$ cat src/rtl/dds_signal_generator.sv
// DDS waveform generator: 32-bit phase accumulator driving an 8-bit sample stream.
// Sine, square, triangle or sawtooth are chosen by a one-hot select; other codes output zero.
module dds_signal_generator #(
    parameter logic [31:0] FREQ_CTRL  = 32'd42949,
    parameter logic [11:0] PHASE_CTRL = 12'd1024
) (
    input  logic       sys_clk,
    input  logic       sys_rst_n,
    input  logic [3:0] wave_select,
    output logic [7:0] data_out
);

    logic [31:0] acc;
    logic [11:0] addr;
    logic [11:0] tri_addr;
    logic [7:0]  s;
    logic [5:0]  q;
    logic [6:0]  q_mag;
    logic [7:0]  sample_next;

    // Quarter-wave table: round(127*sin(2*pi*j/256)) for j = 0..64.
    function automatic logic [6:0] quarter_sine(input logic [6:0] j);
        logic [6:0] v;
        case (j)
            7'd0:  v = 7'd0;   7'd1:  v = 7'd3;   7'd2:  v = 7'd6;   7'd3:  v = 7'd9;
            7'd4:  v = 7'd12;  7'd5:  v = 7'd16;  7'd6:  v = 7'd19;  7'd7:  v = 7'd22;
            7'd8:  v = 7'd25;  7'd9:  v = 7'd28;  7'd10: v = 7'd31;  7'd11: v = 7'd34;
            7'd12: v = 7'd37;  7'd13: v = 7'd40;  7'd14: v = 7'd43;  7'd15: v = 7'd46;
            7'd16: v = 7'd49;  7'd17: v = 7'd51;  7'd18: v = 7'd54;  7'd19: v = 7'd57;
            7'd20: v = 7'd60;  7'd21: v = 7'd63;  7'd22: v = 7'd65;  7'd23: v = 7'd68;
            7'd24: v = 7'd71;  7'd25: v = 7'd73;  7'd26: v = 7'd76;  7'd27: v = 7'd78;
            7'd28: v = 7'd81;  7'd29: v = 7'd83;  7'd30: v = 7'd85;  7'd31: v = 7'd88;
            7'd32: v = 7'd90;  7'd33: v = 7'd92;  7'd34: v = 7'd94;  7'd35: v = 7'd96;
            7'd36: v = 7'd98;  7'd37: v = 7'd100; 7'd38: v = 7'd102; 7'd39: v = 7'd104;
            7'd40: v = 7'd106; 7'd41: v = 7'd107; 7'd42: v = 7'd109; 7'd43: v = 7'd111;
            7'd44: v = 7'd112; 7'd45: v = 7'd113; 7'd46: v = 7'd115; 7'd47: v = 7'd116;
            7'd48: v = 7'd117; 7'd49: v = 7'd118; 7'd50: v = 7'd120; 7'd51: v = 7'd121;
            7'd52: v = 7'd122; 7'd53: v = 7'd122; 7'd54: v = 7'd123; 7'd55: v = 7'd124;
            7'd56: v = 7'd125; 7'd57: v = 7'd125; 7'd58: v = 7'd126; 7'd59: v = 7'd126;
            7'd60: v = 7'd126; 7'd61: v = 7'd127; 7'd62: v = 7'd127; 7'd63: v = 7'd127;
            default: v = 7'd127;
        endcase
        return v;
    endfunction

    always_comb begin
        sample_next = 8'd0;
        s           = 8'(addr >> 4);
        q           = s[5:0];
        // Odd quadrants read the table mirrored; the upper half is the negated lobe.
        q_mag       = quarter_sine(s[6] ? (7'd64 - {1'b0, q}) : {1'b0, q});
        tri_addr    = addr[11] ? ~addr : addr;
        case (wave_select)
            4'b0001: sample_next = s[7] ? (8'd128 - {1'b0, q_mag}) : (8'd128 + {1'b0, q_mag});
            4'b0010: sample_next = addr[11] ? 8'd0 : 8'd255;
            4'b0100: sample_next = 8'(tri_addr >> 3);
            4'b1000: sample_next = s;
            default: sample_next = 8'd0;
        endcase
    end

    always_ff @(posedge sys_clk) begin
        if (!sys_rst_n) begin
            acc      <= 32'd0;
            addr     <= 12'd0;
            data_out <= 8'd0;
        end else begin
            acc      <= acc + FREQ_CTRL;
            addr     <= acc[31:20] + PHASE_CTRL;
            data_out <= sample_next;
        end
    end

endmodule

$ cat config.mk
export PLATFORM = ihp-sg13g2
export DESIGN_NAME = dds_signal_generator
export DESIGN_NICKNAME = d
export VERILOG_FILES = /design/src/rtl/dds_signal_generator.sv
export SDC_FILE = /design/constraint.sdc
export NUM_CORES = 1
export LEC_CHECK = 0
export ABC_CLOCK_PERIOD_IN_PS = 1650
export BUFFER_PORTS_ARGS = -buffer_cell sg13g2_buf_2
export CORE_AREA = 22 22 169 114
export DETAILED_ROUTE_END_ITERATION = 8
export DIE_AREA = 0 0 191 136
export HOLD_SLACK_MARGIN = 0.08
export PLACE_DENSITY = 0.77
export SYNTH_ARGS = -nofsm -noshare
export SYNTH_HDL_FRONTEND = slang
export SYNTH_SLANG_ARGS = --single-unit
$ cat constraint.sdc
create_clock -name sys_clk -period 1.65 [get_ports sys_clk]
set_input_delay 0.33 -clock sys_clk [delete_from_list [all_inputs] [get_ports sys_clk]]
set_output_delay 0.33 -clock sys_clk [all_outputs]
set_load 0.05 [all_outputs]
# Yosys cells after proc, flatten, opt, wreduce, memory -nomap -nowiden
# Memory sizes are Yosys's and may differ from the RTL's.
# Index checks and enable logic that the tools add are counted.
dict set report classes {
  eq_ne 4
  add_sub_neg 5
  n_mux 6
  n_bitwise 1
}
# cell n
set ops {}
lappend ops {{adder 32 x 16 -> 32 bit (second input constant)} 1}
lappend ops {{one-hot mux 8 bit (4 select lines)} 1}
lappend ops {{two-way mux 8 bit} 2}
lappend ops {{two-way mux 7 bit} 2}
lappend ops {{adder 12 x 11 -> 12 bit (second input constant)} 1}
lappend ops {{two-way mux 11 bit} 1}
lappend ops {{inverter 11 bit} 1}
lappend ops {{adder 8 x 7 -> 8 bit (first input constant)} 1}
lappend ops {{subtractor 8 x 7 -> 8 bit (first input constant)} 1}
lappend ops {{subtractor 7 x 6 -> 7 bit (first input constant)} 1}
lappend ops {{equality test 4 x 1 -> 1 bit (second input constant)} 1}
lappend ops {{equality test 4 x 2 -> 1 bit (second input constant)} 1}
lappend ops {{equality test 4 x 3 -> 1 bit (second input constant)} 1}
lappend ops {{equality test 4 bit (second input constant)} 1}
dict set report word_totals {
  wordCells 20
  rom_bits 448
  out_inout_bits 8
  mem_count 1
  regBits 52
}
# memory depth word_bits read_ports rd_ports_with_merged_regs wr line_no
set mem_list {}
lappend mem_list {{(name not given)} 64 7 1 0 0 24} ;# case (j)

# Logic depth before layout (Yosys ltp)
# Gate-level depths: netlist of the first run.
# An unclocked memory read counts as a cell.
dict set report logic_depth {
  depth_word 7
  mapped_depth 13
  ltp_nobuf 9
}

# Least setup slack after synthesis of the first run
# OpenSTA, ideal clock, no wires.
dict set report synth_path {
  path_type {register to register}
  start {register addr[10]}
  end {register data_out[5]}
  setup_ps 120
  synth_period_minus_slack_ps 1529
  stages_incl_launch_ff 12
  n_path_buf 2
  slack_ps 121
  arrival_time_ps 1409
  path_cell_list {dfrbpq_1 -> buf_16 -> and2_2 -> buf_8 -> nor3_2 -> nor2_1 -> nor4_1 -> nor4_1 -> or4_1 -> nand2b_2 -> or4_1 -> nand4_1}
}
dict set report synth_via {
  elab_chain_len 6
}
# element line_no
set synth_rtl {}
lappend synth_rtl {{from (decl)} 14} ;# logic [11:0] addr;
lappend synth_rtl {{from (signal assigned)} 69} ;# addr <= acc[31:20] + PHASE_CTRL;
lappend synth_rtl {{two-way mux 7 bit *} 51} ;# q_mag = quarter_sine(s[6] ? (7'd64 - {1'b0, q}) : {1'b0, q});
lappend synth_rtl {{memory read (64 x 7 bit)} --}
lappend synth_rtl {{two-way mux 7 bit *} 24}
lappend synth_rtl {{adder 8 x 7 -> 8 bit / subtractor 8 x 7 -> 8 bit (equally long branches)} 54} ;# 4'b0001: sample_next = s[7] ? (8'd128 - {1'b0, q_mag}) : (8'd128 + {1'b0, q_mag});
lappend synth_rtl {{two-way mux 8 bit *} 54}
lappend synth_rtl {{one-hot mux 8 bit (4 select lines) *} 53} ;# case (wave_select)
lappend synth_rtl {{to (signal assigned)} 70} ;# data_out <= sample_next;
lappend synth_rtl {{to (decl)} 10} ;# output logic [7:0] data_out
# Mark *: on every way between the ends. The rest lies on a longest branch, timed or not.
# A chain may end at the register's enable or synchronous reset.

# Worst setup path after layout of the first run
# Same ends and word-level chain as after synthesis.

==> run metrics, run 1 <==
routed vias 4170; max-fanout violation count 0; crit path DAT 1.72 ns; CP max FO 7; crit-path cells xor2_1, o21ai_1, nor4_1, nor4_1, or4_1, nand2b_2, or4_1, nand4_1; Syn. warnings 1; die width 191 um; initial core utilization 54.0%; share of the synthesized area in the top cell type 33.4%; layout cell share with drive strength beyond 1 14.4%; top cells by count, synth nor2_1, dfrbpq_1, o21ai_1; Critical Path Start Type flip-flop; Hold/Removal Path Class flip-flop to flip-flop; CTS tree built; Max Freq 0.602 GHz; routability cong. 0.554; die area 26000 um2; hpwl dp 12.0 mm; Final period util 101%; Ports 14; post-synth top area cell dfrbpq_1; RSZ-0062 raised after global routing true; nets 680; Final Cell Area 8590 um2; IO Port Bufs 13; final setup TNS -0.0192 ns; grt ovf 0; Mapped Cells 520; Vias/cell 6.14; die height 136 um; critical path type flip-flop to flip-flop; final cell count without fillers 679; clock sinks 49; Reg clk slew, reported paths 0.03 ns; power per cell area 318 nW/um2; CP Data Required Time 1.71 ns; Synth-to-Final Area Change 19.4%; Max VDD drop 5.47 mV; cell row count 24; Fin. Hold Viols 0; part of the Yosys area used for sequential elements 33.4%; # fillers 711; first-pass GRT wire length 23.8 mm; number of global-route vias before repair 4041; Slew @ Worst Pin 0.325 ns; Final Power 2740 uW; Primary FF master, synth dfrbpq_1; initial antenna violation count 0; Slowest-stage cell, CP dfrbpq_2; post-synthesis cell area 7190 um2; failing checks negative setup slack; tap cell instance count 0; CTS max path bufs 2; worst skew pair latency 0.18 ns; hold-fix buffers at CTS 0; Max-Cap Viols 0; Final WS setup -0.0102 ns; number of CTS-inserted buffers 9; WL/cell 22.9 um; root buffer cell buf_8; largest net degree at the start of global routing 9; status finished, violations left; Max stage delay on crit path 0.25 ns; H-Tree Depth 3; pre-CTS setup slack -0.0450 ns; initial detailed-routing violation count 317; placed cell count 638; Synth Register Bits 49; syn_area_per_cell 13.8 um2; n_diodes 0; placed cell areas 7960 um2; core area 13300 um2; Detail Route Antenna Nets 0; LEAKAGE 0.340 uW; Post-Route Skew 0.00422 ns; fin crit period 1.66 ns; crit end category flip-flop; final setup fails 2; top post-synthesis cells by area dfrbpq_1, nor2_1, o21ai_1; Pre-antenna DRT Iters 4; most instantiated library cell after synthesis nor2_1; Yosys cell types 41; worst rel slew slack 87.1%; DRC 0; total wire length 15.5 mm; Max Slew Vio Count 0; Overall Global Routing Usage 7.77%
cell families (layout without fill, tap and decap cells):
| group | count (synthesis) | after routing | synth area share [%] |
|---|---|---|---|
| flip-flops | 49 | 49 | 33.4 |
| XOR/XNOR | 39 | 39 | 7.87 |
| AND/OR/NAND/NOR | 235 | 235 | 28.8 |
| buffers and inverters | 61 | 172 | 9.61 |
| other | 1 | 49 | 0.101 |
| AO/OA/AOI/OAI | 130 | 130 | 18.7 |
| multiplexers | 5 | 5 | 1.54 |
layer usage:
layer	wire length (um)	track usage (%)
Metal2	7090	17.5
Metal4	839	0.0359
Metal5	227	0.189
Metal3	7370	13.8
through the flow:
stage | util, % | hold WS, ns
final | 64.5 | 0.279
after global routing | 64.5 | 0.290
after CTS | 61.8 | 0.312
after detailed placement | 59.7 | 0.299
after global placement | 59.7 | 0.279
after floorplan | - | 0.270
timing repair:
| item | CTS | global route |
|---|---|---|
| setup buffers | 0 | 25 |
| endpoints found under the hold margin | 0 | 0 |
| pin swaps | 1 | 32 |
| endpoints found under the setup margin | 12 | 19 |
| cloned | 0 | 0 |
| gates resized for setup | 11 | 38 |
critical path: cells and delay by family, from the launching register on:
family | cells | cell delay (ns)
simple gates | 6 | 0.91
compound gates | 1 | 0.14
flops | 1 | 0.25
xor+xnor | 1 | 0.25
cell usage in the layout (no fill, tap or decap), types with 4 or more instances in the layout:
cell type / instances
a21o_1: 9
a21oi_1: 33
a221oi_1: 17
a22oi_1: 21
and2_1: 21
and3_1: 4
buf_1: 91
buf_2: 31
buf_4: 11
buf_8: 20
dfrbpq_1: 40
dfrbpq_2: 9
inv_1: 15
inv_2: 4
mux2_1: 4
nand2_1: 44
nand2b_1: 8
nand3_1: 19
nand4_1: 4
nor2_1: 71
nor2b_1: 12
nor2b_2: 5
nor3_1: 10
o21ai_1: 47
or2_1: 6
or3_1: 5
or4_1: 4
tiehi: 49
xnor2_1: 14
xor2_1: 25
sequential cells by signal, indices dropped and copies added, names as in the netlist:
register	flops
addr	9
data_out	8
acc	32
area by class of cell:
| class | count | area [um2] | area share, % |
|---|---|---|---|
| Multi-Input combinational cell | 409 | 4140 | 48.1 |
| Sequential cell | 49 | 2420 | 28.1 |
| Timing Repair Buffer | 144 | 1360 | 15.8 |
| Tie cell | 49 | 356 | 4.14 |
| Clock buffer | 9 | 212 | 2.47 |
| Inverter | 12 | 72.6 | 0.845 |
| Clock inverter | 7 | 38.1 | 0.444 |
final timing paths:
path                       startpoint                      to  slack [ns]  cells after the start
hold / removal      acc[0]$_SDFF_PN0_       acc[0]$_SDFF_PN0_        0.28                      1
setup / recovery  addr[10]$_SDFF_PN0_  data_out[5]$_SDFF_PN0_       -0.01                      8
setup reg to reg  addr[10]$_SDFF_PN0_  data_out[5]$_SDFF_PN0_       -0.01                      8
hold reg to reg     acc[0]$_SDFF_PN0_       acc[0]$_SDFF_PN0_        0.28                      1
report_power, final:
part	switching [uW]	internal, uW
clock network	316	414
registers	39.3	1700
logic	144	122
No activity file was read; power rests on OpenSTA's default activity.
==> inputs of run 2 (changes only) <==
--- a/config.mk
+++ b/config.mk
@@ -6,10 +6,10 @@
 export NUM_CORES = 1
 export LEC_CHECK = 0
 export ABC_CLOCK_PERIOD_IN_PS = 1650
-export BUFFER_PORTS_ARGS = -buffer_cell sg13g2_buf_2
-export CORE_AREA = 22 22 169 114
+export BUFFER_PORTS_ARGS = -buffer_cell sg13g2_buf_4
+export CORE_AREA = 22 22 124 152
 export DETAILED_ROUTE_END_ITERATION = 8
-export DIE_AREA = 0 0 191 136
+export DIE_AREA = 0 0 146 174
 export HOLD_SLACK_MARGIN = 0.08
 export PLACE_DENSITY = 0.77
 export SYNTH_ARGS = -nofsm -noshare
==> run metrics, run 2 (synthesis results as in run 1) <==
root buffer cell buf_4 (was buf_8); first-pass GRT wire length 23.0 mm (was 23.8 mm); wire length on Metal4 1.47 mm (was 839 um); initial antenna violation count 0 (unchanged); hpwl dp 11.4 mm (was 12.0 mm); WL/cell 21.9 um (was 22.9 um); CP Data Required Time 1.77 ns (was 1.71 ns); Final period util 101% (about the same); final setup TNS -0.0225 ns (was -0.0192 ns); layout cell share with drive strength beyond 1 15.1% (was 14.4%); Hold/Removal Path Class input port to flip-flop (was flip-flop to flip-flop); Max Freq 0.600 GHz (was 0.602 GHz); critical path launch point addr[10]$_SDFF_PN0_ (unchanged); initial detailed-routing violation count 305 (was 317); Ports 14 (unchanged); Max Slew Vio Count 0 (unchanged); pre-CTS setup slack -0.0549 ns (was -0.0450 ns); die width 146 um (was 191 um); crit end category flip-flop (unchanged); Final WS setup -0.0164 ns (was -0.0102 ns); RSZ-0062 raised after global routing true (unchanged); commonest non-fill, non-tap cells in the layout buf_1, nor2_1, tiehi (unchanged); Detail Route Antenna Nets 0 (unchanged); number of global-route vias before repair 3769 (was 4041); clock sinks 49 (unchanged); number of CTS-inserted buffers 9 (unchanged); worst skew pair latency 0.23 ns (was 0.18 ns); Max VDD drop 3.04 mV (was 5.47 mV); Post-Route Skew 0.00790 ns (was 0.00422 ns); launching point of the worst reg2reg path addr[10]$_SDFF_PN0_ (unchanged); power per cell area 291 nW/um2 (was 318 nW/um2); status finished, violations left (unchanged); Max Used Layer Metal5 (unchanged); Reg clk slew, reported paths 0.05 ns (was 0.03 ns); die height 174 um (was 136 um); final setup fails 2 (unchanged); Metal3 wire len 5.14 mm (was 7.37 mm); fin crit period 1.67 ns (was 1.66 ns); core area 13100 um2 (was 13300 um2); Max-Cap Viols 0 (unchanged); worst rel slew slack 86.6% (was 87.1%); routability cong. 0.489 (was 0.554); Final Cell Area 8500 um2 (was 8590 um2); Vias/cell 6.20 (was 6.14); crit path DAT 1.79 ns (was 1.72 ns); leading registers by flop count acc (32), addr (9), data_out (8) (unchanged); CTS max path bufs 2 (unchanged); Slew @ Worst Pin 0.336 ns (was 0.325 ns); tap cell instance count 0 (unchanged); initial core utilization 55.0% (was 54.0%); critical path type flip-flop to flip-flop (unchanged); LEAKAGE 0.321 uW (was 0.340 uW); failing checks negative setup slack (unchanged); CTS tree built (unchanged); total wire length 14.7 mm (was 15.5 mm); largest net degree at the start of global routing 9 (unchanged); # fillers 720 (was 711); Overall Global Routing Usage 7.63% (was 7.77%); most common cell after layout, fill and taps aside buf_1 (unchanged); IO Port Bufs 13 (unchanged); CP max FO 8 (was 7); grt ovf 0 (unchanged); routed vias 4151 (was 4170); max FFs per register 32 (unchanged); DRC 0 (unchanged); Metal2 wire length 8.06 mm (was 7.09 mm); die area 25400 um2 (was 26000 um2); Critical Path Start Type flip-flop (unchanged); max-fanout violation count 0 (unchanged); largest register by flop count acc (unchanged); cell row count 34 (was 24); Min-Delay Startpoint sys_rst_n (was acc[0]$_SDFF_PN0_); n_diodes 0 (unchanged); H-Tree Depth 3 (unchanged); nets 671 (was 680); placed cell areas 7990 um2 (was 7960 um2); Fin. Hold Viols 0 (unchanged); Pre-antenna DRT Iters 5 (was 4); Synth-to-Final Area Change 18.2% (was 19.4%)
-- run 2: cell types whose count changed in the layout (fill, tap and decap cells not counted), moves of 3 or more --
cell	delta
buf_8	-13
nand2_1	-3
buf_4	+17
buf_2	-8
nand2_2	+3
a21oi_2	+4
buf_1	-6
a21oi_1	-4
-- run 2: where the power goes --
part / internal [uW] / switching (uW) / total, uW
Combinational: 127 / 149 / 276
Clock: 214 / 259 / 473
Sequential: 1690 / 36.4 / 1730
Total: 2030 / 444 / 2480
-- run 2: area by class of cell --
| class | count | area [um2] | area share (%) |
|---|---|---|---|
| repair buffers | 135 | 1310 | 15.4 |
| clock inverters | 7 | 38.1 | 0.448 |
| flip-flops and latches | 49 | 2410 | 28.4 |
| inverters | 12 | 70.8 | 0.832 |
| tie cells | 49 | 356 | 4.18 |
| multi-input cells | 409 | 4180 | 49.2 |
| clock buffers | 9 | 131 | 1.54 |
-- run 2: through the flow --
stage	total power (uW)	cells	util [%]	hold WS [ns]
finish	2480	670	65.0	0.258
global route	2560	670	65.0	0.241
CTS	2470	658	62.9	0.252
detailed placement	2000	635	61.1	0.296
global placement	1980	635	61.1	0.287
floorplan	1940	568	-	0.270
-- run 2: path summary, 6_finish.rpt --
kind | to | slack (ns) | cells past startpoint
setup / recovery | data_out[4]$_SDFF_PN0_ | -0.02 | 12
hold / removal | addr[3]$_SDFF_PN0_ | 0.26 | 2
setup reg to reg | data_out[4]$_SDFF_PN0_ | -0.02 | 12
hold reg to reg | acc[0]$_SDFF_PN0_ | 0.28 | 1
-- run 2: timing repair --
item | CTS | global route
pin swaps | 4 | 34
gates resized for setup | 6 | 41
setup endpoints to repair | 8 | 16
hold buffers | 0 | 0
setup buffers | 7 | 12
-- run 2: routing by layer --
layer   track usage [%]  up-vias
Metal1                -     2080
Metal2             22.6     1823
Metal3             9.23      246
Metal4            0.490        2
Metal5                0        -
-- run 2: worst max-delay path: stages (launching register included) --
cell and delay [ns]:
dfrbpq_2 0.23, buf_8 0.10, buf_16 0.08, nand2b_2 0.11
a21oi_2 0.07, a21oi_2 0.06, o21ai_1 0.16, nand4_1 0.19
a22oi_1 0.13, buf_2 0.13, nand3_1 0.11, mux2_1 0.16
nand2_1 0.04
==> inputs of run 3 (changes only) <==
--- a/config.mk
+++ b/config.mk
@@ -7,9 +7,9 @@
 export LEC_CHECK = 0
 export ABC_CLOCK_PERIOD_IN_PS = 1650
 export BUFFER_PORTS_ARGS = -buffer_cell sg13g2_buf_4
-export CORE_AREA = 22 22 124 152
+export CORE_AREA = 22 22 169 114
 export DETAILED_ROUTE_END_ITERATION = 8
-export DIE_AREA = 0 0 146 174
+export DIE_AREA = 0 0 191 136
 export HOLD_SLACK_MARGIN = 0.08
 export PLACE_DENSITY = 0.77
 export SYNTH_ARGS = -nofsm -noshare
==> run metrics, run 3 (synthesis results as in run 1) <==
Final Cell Area 8780 um2 (was 8500 um2); Pre-antenna DRT Iters 4 (was 5); Post-Route Skew 0.00386 ns (was 0.00790 ns); power per cell area 314 nW/um2 (was 291 nW/um2); WHS Endpoint acc[0]$_SDFF_PN0_ (was addr[3]$_SDFF_PN0_); Max Freq 0.581 GHz (was 0.600 GHz); worst rel slew slack 88.9% (was 86.6%); final setup TNS -0.182 ns (was -0.0225 ns); WL/cell 23.5 um (was 21.9 um); Logic pwr share 10.1% (was 11.1%); clock sinks 49 (unchanged); tap cell instance count 0 (unchanged); largest net degree at the start of global routing 9 (unchanged); hold-fix buffers at CTS 0 (unchanged); hold-critical path depth 1 (was 2); Pint 2240 uW (was 2030 uW); cell row count 24 (was 34); Seq pwr share 63.0% (was 69.8%); routed vias 4170 (was 4151); number of CTS-inserted buffers 9 (unchanged); Overall Global Routing Usage 8.02% (was 7.63%); max FFs per register 32 (unchanged); Critical Path Start Type flip-flop (unchanged); Psw 511 uW (was 444 uW); H-Tree Depth 3 (unchanged); Hold/Removal Path Class flip-flop to flip-flop (was input port to flip-flop); Synth-to-Final Area Change 22.0% (was 18.2%); Final Core Density 65.9% (was 65.0%); CP Data Required Time 1.69 ns (was 1.77 ns); fin crit period 1.72 ns (was 1.67 ns); root buffer cell buf_8 (was buf_4); routability cong. 0.614 (was 0.489); crit end category flip-flop (unchanged); initial core utilization 54.0% (was 55.0%); Max Slew Vio Count 0 (unchanged); hpwl dp 12.2 mm (was 11.4 mm); placed cell areas 8070 um2 (was 7990 um2); Final period util 104% (was 101%); Final WS setup -0.0725 ns (was -0.0164 ns); R2R cell count 11 (was 12); layout cell share with drive strength beyond 1 16.6% (was 15.1%); critical path type flip-flop to flip-flop (unchanged); Fin. Hold Viols 0 (unchanged); max-fanout violation count 0 (unchanged); leading registers by flop count acc (32), addr (9), data_out (8) (unchanged); Vias/cell 6.17 (was 6.20); Max VDD drop 4.13 mV (was 3.04 mV); first-pass GRT wire length 24.1 mm (was 23.0 mm); Metal2 wire length 7.15 mm (was 8.06 mm); Ports 14 (unchanged); initial detailed-routing violation count 235 (was 305); nets 677 (was 671); RSZ-0062 raised after global routing true (unchanged); IO Port Bufs 13 (unchanged); Clk pwr share 26.9% (was 19.1%); n_diodes 0 (unchanged); CTS max path bufs 2 (unchanged); largest register by flop count acc (unchanged); Min-Delay Startpoint acc[0]$_SDFF_PN0_ (was sys_rst_n); Max-Cap Viols 0 (unchanged); status finished, violations left (unchanged); number of global-route vias before repair 4059 (was 3769); LEAKAGE 0.339 uW (was 0.321 uW); DRC 0 (unchanged); CTS tree built (unchanged); wire length on Metal4 813 um (was 1.47 mm); Max Used Layer Metal5 (unchanged); total wire length 15.9 mm (was 14.7 mm); sw frac 18.6% (was 17.9%); Reg clk slew, reported paths 0.03 ns (was 0.05 ns); RR Endpoint data_out[3]$_SDFF_PN0_ (was data_out[4]$_SDFF_PN0_); Metal3 wire len 7.73 mm (was 5.14 mm); launching point of the worst reg2reg path addr[6]$_SDFF_PN0_ (was addr[10]$_SDFF_PN0_); core area 13300 um2 (was 13100 um2); crit path DAT 1.77 ns (was 1.79 ns); final setup fails 5 (was 2); die height 136 um (was 174 um); Slew @ Worst Pin 0.278 ns (was 0.336 ns); most common cell after layout, fill and taps aside buf_1 (unchanged); failing checks negative setup slack (unchanged); CP max FO 7 (was 8); commonest non-fill, non-tap cells in the layout buf_1, nor2_1, tiehi (unchanged); worst skew pair latency 0.18 ns (was 0.23 ns); # fillers 668 (was 720); die area 26000 um2 (was 25400 um2); Detail Route Antenna Nets 0 (unchanged); initial antenna violation count 0 (unchanged); die width 191 um (was 146 um); grt ovf 0 (unchanged); r2r setup slk -0.07 ns (was -0.02 ns)
## run 3: layout make-up
class	instances	area, um2	share of cell area (%)
inverters	12	72.6	0.827
multi-input cells	409	4200	47.9
repair buffers	141	1480	16.9
clock buffers	9	212	2.42
tie cells	49	356	4.05
clock inverters	7	38.1	0.434
flip-flops and latches	49	2410	27.5
## run 3: metal layers
metal,track usage [%],vias up
Metal3,14.8,210
Metal1,-,2091
Metal2,17.3,1847
Metal4,0.0719,22
Metal5,0.189,-
## run 3: worst max-delay path by stage
stage,end,from,slack [ns],cells after the start
6_report,data_out[3]$_SDFF_PN0_,addr[6]$_SDFF_PN0_,-0.07,11
5_1_grt,data_out[5]$_SDFF_PN0_,addr[6]$_SDFF_PN0_,-0.13,11
4_1_cts,data_out[3]$_SDFF_PN0_,addr[7]$_SDFF_PN0_,0.002,12
3_5_place_dp,data_out[6]$_SDFF_PN0_,addr[10]$_SDFF_PN0_,-0.10,12
3_3_place_gp,data_out[6]$_SDFF_PN0_,addr[10]$_SDFF_PN0_,-0.03,12
2_1_floorplan,data_out[5]$_SDFF_PN0_,addr[10]$_SDFF_PN0_,0.12,11
## run 3: per-stage QoR
stage                     hold slack (ns)  setup WS (ns)  total power, uW  instances
after global routing                0.302         -0.131             2850        676
after detailed placement            0.298         -0.104             2000        645
after CTS                           0.307        0.00176             2740        661
final                               0.282        -0.0725             2750        676
after global placement              0.284        -0.0335             1990        645
after floorplan                     0.270          0.121             1940        568
## run 3: power groups by stage
| stage | sequential [uW] | clock [uW] | combinational (uW) |
|---|---|---|---|
| final | 1740 | 739 | 278 |
| after detailed placement | 1750 | 0 | 250 |
| after global routing | 1740 | 803 | 305 |
| after floorplan | 1740 | 0 | 196 |
| after CTS | 1730 | 756 | 254 |
| after global placement | 1750 | 0 | 243 |
## run 3: repair_timing
item                       in CTS  in global routing
resized for setup               9                 61
pin swaps                       4                 43
setup buffers                   0                 17
setup endpoints to repair       8                 15
## run 3: worst max-delay path, stage by stage, from the launching register on
cell      delay [ns]
dfrbpq_2        0.24
buf_2           0.13
buf_1           0.14
o21ai_1         0.11
a221oi_1        0.18
a21o_1          0.12
a22oi_1         0.10
nand2_1         0.07
nand3_1         0.18
buf_1           0.12
or2_1           0.11
a21oi_1         0.09
